`config.mk`:
```
export PLATFORM = ihp-sg13g2
export DESIGN_NAME = instr_fetch
export DESIGN_NICKNAME = d
export VERILOG_FILES = /design/src/rtl/cpu_fetch_pkg.sv /design/src/rtl/instr_len_decode.sv /design/src/rtl/instr_fetch.sv
export SDC_FILE = /design/constraint.sdc
export NUM_CORES = 1
export LEC_CHECK = 0
export ABC_AREA = 1
export BUFFER_PORTS_ARGS = -buffer_cell sg13g2_buf_2
export CAP_MARGIN = 20
export CELL_PAD_IN_SITES_DETAIL_PLACEMENT = 2
export CELL_PAD_IN_SITES_GLOBAL_PLACEMENT = 2
export CORE_MARGIN = 20
export CORE_UTILIZATION = 26
export CTS_CLUSTER_DIAMETER = 100
export DETAILED_ROUTE_END_ITERATION = 6
export HOLD_SLACK_MARGIN = 0.03
export PLACE_DENSITY_LB_ADDON = 0.1
export RECOVER_POWER = 25
export SYNTH_ARGS = -nofsm -noshare
export SYNTH_HDL_FRONTEND = slang
export SYNTH_SLANG_ARGS = --single-unit
```
`constraint.sdc`:
```
create_clock -name clk -period 2.03 [get_ports clk]
set_input_delay 0.1015 -clock clk [delete_from_list [all_inputs] [get_ports clk]]
set_output_delay 0.1015 -clock clk [all_outputs]
set_load 0.02 [all_outputs]
```
`src/rtl/cpu_fetch_pkg.sv`:
```
// Shared fetch-stage definitions: FSM state encoding, instruction size codes
// and the position of the length field inside an opcode byte.
package cpu_fetch_pkg;

    localparam int STATE_W = 3;

    localparam logic [STATE_W-1:0] S_OP  = 3'd0;
    localparam logic [STATE_W-1:0] S_B1  = 3'd1;
    localparam logic [STATE_W-1:0] S_B2  = 3'd2;
    localparam logic [STATE_W-1:0] S_B3  = 3'd3;
    localparam logic [STATE_W-1:0] S_OUT = 3'd4;

    localparam logic [1:0] SZ1 = 2'd1;
    localparam logic [1:0] SZ2 = 2'd2;
    localparam logic [1:0] SZ3 = 2'd3;

    localparam int LEN_MSB = 7;
    localparam int LEN_LSB = 6;

endpackage

```
`src/rtl/instr_len_decode.sv`:
```
// Opcode length decoder; also used by the decode stage, so it stays purely
// combinational.
module instr_len_decode
    import cpu_fetch_pkg::*;
(
    input  logic [7:0] opcode,
    output logic [1:0] size
);

    // Encoding 11 is reserved and treated as a single-byte instruction.
    always_comb begin
        case (opcode[LEN_MSB:LEN_LSB])
            2'b01:   size = SZ2;
            2'b10:   size = SZ3;
            default: size = SZ1;
        endcase
    end

endmodule

```
`src/rtl/instr_fetch.sv`:
```
// Fetch sequencer: reads 1-3 bytes at pc from synchronous byte memory,
// presents the assembled instruction to decode and tells the PC when to move.
module instr_fetch
    import cpu_fetch_pkg::*;
#(
    parameter int ADDR_WIDTH = 8,
    parameter int DATA_WIDTH = 8
) (
    input  logic                  clk,
    input  logic                  rst_n,
    input  logic [ADDR_WIDTH-1:0] pc,
    input  logic                  flush,
    output logic                  mem_rd_en,
    output logic [ADDR_WIDTH-1:0] mem_addr,
    input  logic [DATA_WIDTH-1:0] mem_rdata,
    output logic                  instr_valid,
    input  logic                  instr_ready,
    output logic [DATA_WIDTH-1:0] instr_opcode,
    output logic [DATA_WIDTH-1:0] instr_op1,
    output logic [DATA_WIDTH-1:0] instr_op2,
    output logic [1:0]            instr_size,
    output logic                  adv,
    output logic [STATE_W-1:0]    dbg_state
);

    logic [STATE_W-1:0]    state_q, state_d;
    logic [DATA_WIDTH-1:0] opcode_q, opcode_d;
    logic [DATA_WIDTH-1:0] op1_q, op1_d;
    logic [DATA_WIDTH-1:0] op2_q, op2_d;
    logic [1:0]            size_q, size_d;
    logic [1:0]            rdata_size;
    logic [ADDR_WIDTH-1:0] pc_plus1, pc_plus2;

    instr_len_decode u_len (
        .opcode (mem_rdata),
        .size   (rdata_size)
    );

    assign pc_plus1 = pc + ADDR_WIDTH'(1);
    assign pc_plus2 = pc + ADDR_WIDTH'(2);

    // Handshake: an instruction transfers on a cycle where instr_valid and
    // instr_ready are both high; valid never drops until that transfer (or a
    // flush), and the payload is held stable throughout.
    always_comb begin
        state_d     = state_q;
        opcode_d    = opcode_q;
        op1_d       = op1_q;
        op2_d       = op2_q;
        size_d      = size_q;
        mem_rd_en   = 1'b0;
        mem_addr    = '0;
        instr_valid = 1'b0;
        adv         = 1'b1;

        if (flush) begin
            // The jump target is loaded into the PC on this edge; any read
            // already returning is dropped because S_OP never latches data.
            adv      = 1'b0;
            state_d  = S_OP;
            opcode_d = '0;
            op1_d    = '0;
            op2_d    = '0;
            size_d   = SZ1;
        end else begin
            case (state_q)
                S_OP: begin
                    mem_rd_en = 1'b1;
                    mem_addr  = pc;
                    state_d   = S_B1;
                end
                S_B1: begin
                    opcode_d = mem_rdata;
                    op1_d    = '0;
                    op2_d    = '0;
                    size_d   = rdata_size;
                    if (rdata_size == SZ1) begin
                        state_d = S_OUT;
                    end else begin
                        mem_rd_en = 1'b1;
                        mem_addr  = pc_plus1;
                        state_d   = S_B2;
                    end
                end
                S_B2: begin
                    op1_d = mem_rdata;
                    if (size_q == SZ3) begin
                        mem_rd_en = 1'b1;
                        mem_addr  = pc_plus2;
                        state_d   = S_B3;
                    end else begin
                        state_d = S_OUT;
                    end
                end
                S_B3: begin
                    op2_d   = mem_rdata;
                    state_d = S_OUT;
                end
                S_OUT: begin
                    instr_valid = 1'b1;
                    if (instr_ready) begin
                        adv     = 1'b0;
                        state_d = S_OP;
                    end
                end
                default: state_d = S_OP;
            endcase
        end

        // Reset state is S_OP, but no read or PC movement may escape while
        // rst_n is still low.
        if (!rst_n) begin
            mem_rd_en   = 1'b0;
            mem_addr    = '0;
            instr_valid = 1'b0;
            adv         = 1'b1;
        end
    end

    always_ff @(posedge clk or negedge rst_n) begin
        if (!rst_n) begin
            state_q  <= S_OP;
            opcode_q <= '0;
            op1_q    <= '0;
            op2_q    <= '0;
            size_q   <= SZ1;
        end else begin
            state_q  <= state_d;
            opcode_q <= opcode_d;
            op1_q    <= op1_d;
            op2_q    <= op2_d;
            size_q   <= size_d;
        end
    end

    assign instr_opcode = opcode_q;
    assign instr_op1    = op1_q;
    assign instr_op2    = op2_q;
    assign instr_size   = size_q;
    assign dbg_state    = state_q;

endmodule

```
==> results.cfg, run 1 <==
[route]
drt_iter0_drc = 52
drt_wl_total_um = 8200
wl_per_cell_um = 28.3
firstDrtPassIters = 4
metal3_wirelength_um = 3910
maxUsedRoutingLayer = Metal3
drc_errors = 0
metal2_length_um = 4290
drtAntennaViolNets = 0
routed_via_density = 5.42
vias = 1572
metal4_length_um = 0

[grt]
grt_pass1_wl_um = 12600
grt_max_degree = 9
track_usage_pct = 5.52
grt_pass1_vias = 1810
antenna_found_initial = 0
overflow = 0

[setup_path]
rrSetupSlack_ns = 0.99
crit_type = reg -> out
end_kind = output pin
rr_worst_depth = 5
cp_max_fo = 6
critPathMaxStageDelay_ns = 0.24
slowest_stage = dfrbpq_1
timing.rr.end = instr_op1[4]
start_kind = flip-flop
cpMostUsedCell = nor2_1
reg2reg_from = dbg_state[1]
cp.arrival_ns = 1.32
required_ns = 1.93
path_cells = nand3_1 > nor2_2 > nor2_1 > nor2_1 > a21oi_1 > nor3_1 > buf_2

[floorplan]
taps = 0
fp-row-count = 27
die_y_um = 146
core_area_mm2 = 0.0107
die_w_um = 146
io_pins = 60
initial_utilization_pct = 27.0
dieArea_mm2 = 0.0212

[synth]
synth_xor_area_share_pct = 1.00
yosys_warnings = 1
ys_seq_area_share_pct = 49.0
synth_cell_types = 22
synth_largest_area_cell = dfrbpq_1
yosys.area_share.simple_pct = 26.0
avgSynthCellArea_um2 = 13.6
netlist_area_mm2 = 0.00290
synthTopCellsByArea = dfrbpq_1 (49%), nand3_1 (9.4%), o21ai_1 (9.1%)
synthDominantCellAreaShare_pct = 49.0
synthCells = 213
synth_nets = 233
synth-compound-area-share_pct = 13.9
ys_seq_elements = 29
synth_comb_area_leader = simple AND/OR/NAND/NOR gates
synthMuxAreaShare_pct = 0

[power]
vdd_drop_max_mv = 3.41
p_leak_nw = 443
power.density_mw_per_mm2 = 378

[sta]
slew_headroom_pct = 89.7
rsz0062_at_grt = false
hold_violations = 0
period_needed_ns = 1.43
clock_skew_ns = 0.00220
fin_ws_ns = 0.604
tightest_slew_ns = 0.258
fin_setup_tns_ns = 0
fmax_mhz = 701
min_period_over_period_pct = 70.2
drv_fanout = 0
slew_viol_final = 0
setup_violations = 0

[clocking]
cts.path.max_buffers = 2
postCtsSetupRepairBufs = 0
cts_tree = built
clock_sink_count = 29
cts_resized = 0
clock_latency_ns = 0.22
path_clk_slew_ns = 0.04
cts-htree-levels = 3
cts_hold_buffers = 0
cts_root_buffer = buf_4
cts_made_buffers = 9

[placement]
numPortBuffers = 59
place_ws_ns = 0.827
dp_hpwl_um = 6690
place.gp.congestion = 0.525

[finish]
areaGrowthSynthToFinish_pct = 24.6
fill_cells = 810
fin_nets = 309
diodes = 0
drive_above_1_share_pct = 25.9

[run]
cap_violations = 0

[hold_path]
hold_end = instr_opcode[3]
hold_class = in -> reg
min_from = mem_rdata[3]
min_path_cells = 3

[outcome]
outcome = finished, final reports clean
[worst max-delay path: cells and delay by family (launching register included)]
family | cells | cell delay (ns)
buffers and inverters | 1 | 0.13
AOI/OAI and AO/OA | 1 | 0.04
DFF | 1 | 0.24
and+or+nand+nor | 5 | 0.68
[synth_stat cells (all sizes together)]
master,number
a21o,1
a21oi,12
a221oi,1
buf,4
dfrbpq,29
inv,46
nand2,28
nand2b,4
nand3,30
nor2,18
nor2b,3
nor3,6
o21ai,29
xnor2,1
xor2,1
[through the flow]
stage | std cells | instance area, µm² | hold WS [ns] | utilization (%) | power [mW]
after floorplan | 213 | 2900 | 0.183 | - | 0.970
after detailed placement | 278 | 3480 | 0.292 | 32.4 | 1.08
final | 290 | 3620 | 0.0742 | 33.7 | 1.37
after global placement | 278 | 3480 | 0.289 | 32.4 | 1.08
after CTS | 290 | 3620 | 0.0580 | 33.8 | 1.39
after global routing | 290 | 3620 | 0.0469 | 33.7 | 1.44
[layout make-up]
cell class | count | area (µm²) | share of cell area (%)
Sequential cell | 29 | 1420 | 39.3
Multi-Input combinational cell | 134 | 1190 | 32.8
Timing Repair Buffer | 69 | 601 | 16.6
Inverter | 46 | 261 | 7.23
Clock buffer | 9 | 131 | 3.61
Clock inverter | 3 | 16.3 | 0.452
[cell usage in the layout, fill, tap and decap left out, drive strengths merged, types with 3 or more instances in the layout]
cell | synthesis | layout
nand2b | 4 | 4
a21oi | 12 | 12
nor2b | 3 | 3
nor2 | 18 | 18
nand2 | 28 | 28
inv | 46 | 49
dfrbpq | 29 | 29
nor3 | 6 | 6
o21ai | 29 | 29
buf | 4 | 78
nand3 | 30 | 30
[how the worst max path moves through the flow]
stage                      start          end
floorplan           dbg_state[1]  mem_addr[6]
global placement    dbg_state[2]  mem_addr[5]
detailed placement  dbg_state[2]  mem_addr[5]
CTS                 dbg_state[2]  mem_addr[5]
global route        dbg_state[1]  mem_addr[5]
finish              dbg_state[1]  mem_addr[5]
[sequential cells by signal (all words and copies together) (netlist names)]
| register | count |
|---|---|
| dbg_state | 3 |
| instr_op1 | 8 |
| instr_size | 2 |
| instr_op2 | 8 |
| instr_opcode | 8 |
[cells by family after synthesis]
logic type / count (synthesis)
simple gates: 89
buf+inv: 50
compound gates: 43
flops: 29
xor+xnor: 2
[where the power goes]
part | internal (mW) | switching [mW]
clock | 0.166 | 0.139
combinational | 0.0740 | 0.156
sequential | 0.817 | 0.0153
total | 1.06 | 0.310
[layer usage]
metal   GRT usage, %  vias to the layer above
Metal5             0                        -
Metal4             0                        0
Metal3          9.80                        0
Metal2          12.6                      710
Metal1             -                      862
(Power assumes the default switching activity.)
==> run 2, diff against run 1 <==
Settings changed: ABC_AREA 1 to 0.
Clock period 2.03 ns to 1.2 ns, I/O delays scaled along.
==> results.cfg, run 2 <==
[outcome]
outcome = finished with violations
violations = setup timing

[floorplan]
core_area_mm2 = 0.0109
taps = 0
initial_utilization_pct = 27.6
die_y_um = 148
die_w_um = 148
io_pins = 60
fp-row-count = 27
dieArea_mm2 = 0.0218

[setup_path]
crit_type = reg -> out
start_kind = flip-flop
path_cells = nand2b_2 > nor4_2 > buf_2 > buf_1 > nor2_2 > o21ai_1 > a21o_1 > buf_8
cp_max_fo = 5
required_ns = 1.14
cp.arrival_ns = 1.26
end_kind = output pin
critPathMaxStageDelay_ns = 0.19
slowest_stage = dfrbpq_2

[sta]
fin_ws_ns = -0.121
rsz0062_at_grt = true
clock_skew_ns = 0.00445
hold_violations = 0
setup_violations = 8
min_period_over_period_pct = 110
fmax_mhz = 757
slew_headroom_pct = 90.1
tightest_slew_ns = 0.248
drv_fanout = 0
slew_viol_final = 0
period_needed_ns = 1.32
fin_setup_tns_ns = -0.481

[finish]
drive_above_1_share_pct = 34.8
seq_area_mm2 = 0.00143
multi_input_area_mm2 = 0.00149
fin_util_pct = 37.0
most-common-layout-cells = buf_2 (63), nand2_1 (31), a21oi_1 (28)
areaGrowthSynthToFinish_pct = 34.2
fin_nets = 318
fin_area_mm2 = 0.00404
fill_cells = 792
layoutNonFillerInstCount = 299
layout_commonest_cell = buf_2
diodes = 0

[route]
drt_iter0_drc = 66
wl_per_cell_um = 29.7
drt_wl_total_um = 8890
drc_errors = 0
drtAntennaViolNets = 0
routed_via_density = 5.71
vias = 1708
firstDrtPassIters = 4

[grt]
grt_max_degree = 9
overflow = 0
track_usage_pct = 5.67
antenna_found_initial = 0
grt_pass1_vias = 1981
grt_pass1_wl_um = 13700

[placement]
numPortBuffers = 59
dp_hpwl_um = 6920
placed_cells = 275
place.gp.congestion = 0.515
place_area_mm2 = 0.00361

[synth]
synth_flop_cell = dfrbpq_1
synthTopCellsByCount = nand2_1 (32), a21oi_1 (31), dfrbpq_1 (29)
synthCells = 199
synth_most_common_cell = nand2_1
netlist_area_mm2 = 0.00301
synthDominantCellAreaShare_pct = 47.1
yosys_warnings = 1
synthTopCellsByArea = dfrbpq_1 (47%), a21oi_1 (9.3%), nand2_1 (7.7%)
synth_largest_area_cell = dfrbpq_1
avgSynthCellArea_um2 = 15.1
synth_cell_types = 32
ys_seq_area_share_pct = 47.1
synth_nets = 219
ys_seq_elements = 29

[clocking]
cts_made_buffers = 9
cts.path.max_buffers = 2
cts-htree-levels = 3
clock_sink_count = 29
path_clk_slew_ns = 0.04
clock_latency_ns = 0.22
cts_root_buffer = buf_4
cts_tree = built

[power]
seqPwrFrac_pct = 57.5
combPwrFrac_pct = 20.9
power_mw = 2.44
power.density_mw_per_mm2 = 603
switchingPower_mw = 0.571
clock_power_share_pct = 21.6
p_leak_nw = 438
vdd_drop_max_mv = 6.96
p_int_mw = 1.87
switching_share_pct = 23.4

[run]
cap_violations = 0

[hold_path]
hold_class = in -> reg
==> run 2: cell type report <==
cell class	count	area share [%]
Sequential cell	29	35.3
Timing Repair Buffer	98	23.5
Clock inverter	3	0.404
Multi-Input combinational cell	155	36.8
Inverter	5	0.718
Clock buffer	9	3.23
==> run 2: power by group through the flow <==
stage	sequential, mW	combinational [mW]	clock (mW)
after floorplan	1.44	0.241	0
after global placement	1.42	0.448	0
after detailed placement	1.42	0.448	0
after CTS	1.40	0.501	0.540
after global routing	1.41	0.563	0.576
final	1.40	0.510	0.526
==> run 2: kinds of logic (layout without fill, tap and decap cells) <==
family / Yosys count / after routing / share of synthesized area (%)
muxes: 1 / 1 / 0.602
and+or+nand+nor: 99 / 99 / 28.8
buffers and inverters: 15 / 115 / 5.42
DFF: 29 / 29 / 47.1
AOI/OAI and AO/OA: 54 / 54 / 17.5
xor gates and xnor gates: 1 / 1 / 0.482
==> run 2: stage by stage <==
stage	setup WS, ns	hold WS (ns)
floorplan	0.0105	0.157
global placement	0.0695	0.263
detailed placement	0.0785	0.256
CTS	-0.0870	0.0309
global route	-0.240	0.0362
finish	-0.121	0.0372
==> run 2: final timing paths <==
check / startpoint / endpoint / slack, ns / cells after the start
max: instr_size[0] / mem_addr[2] / -0.12 / 8
min: mem_rdata[0] / instr_opcode[0] / 0.04 / 3
max reg2reg: dbg_state[2] / instr_opcode[6] / 0.21 / 7
min reg2reg: instr_opcode[5] / instr_opcode[5] / 0.30 / 2
max in group asynchronous: rst_n / instr_op1[1] / 0.55 / 3
min in group asynchronous: rst_n / instr_op2[1] / 0.09 / 1
==> run 2: timing repair <==
action / CTS / global route
setup buffers: 9 / 2
endpoints found under the setup margin: 9 / 9
hold buffers: 3 / 0
gates cloned: 0 / 0
pin swaps: 14 / 12
resized for setup: 16 / 12
hold endpoints to repair: 1 / 0
==> run 2: per-layer routing <==
metal   wire length (µm)  global-route usage (%)
Metal5                 0                       0
Metal4                19                       0
Metal3              3940                    9.07
Metal2              4940                    14.2
==> run 2: worst max-delay path: cells and delay by family, from the launching register on <==
kind,cells,cell delay (ns)
buf+inv,3,0.31
compound gates,2,0.26
flops,1,0.19
simple gates,3,0.28
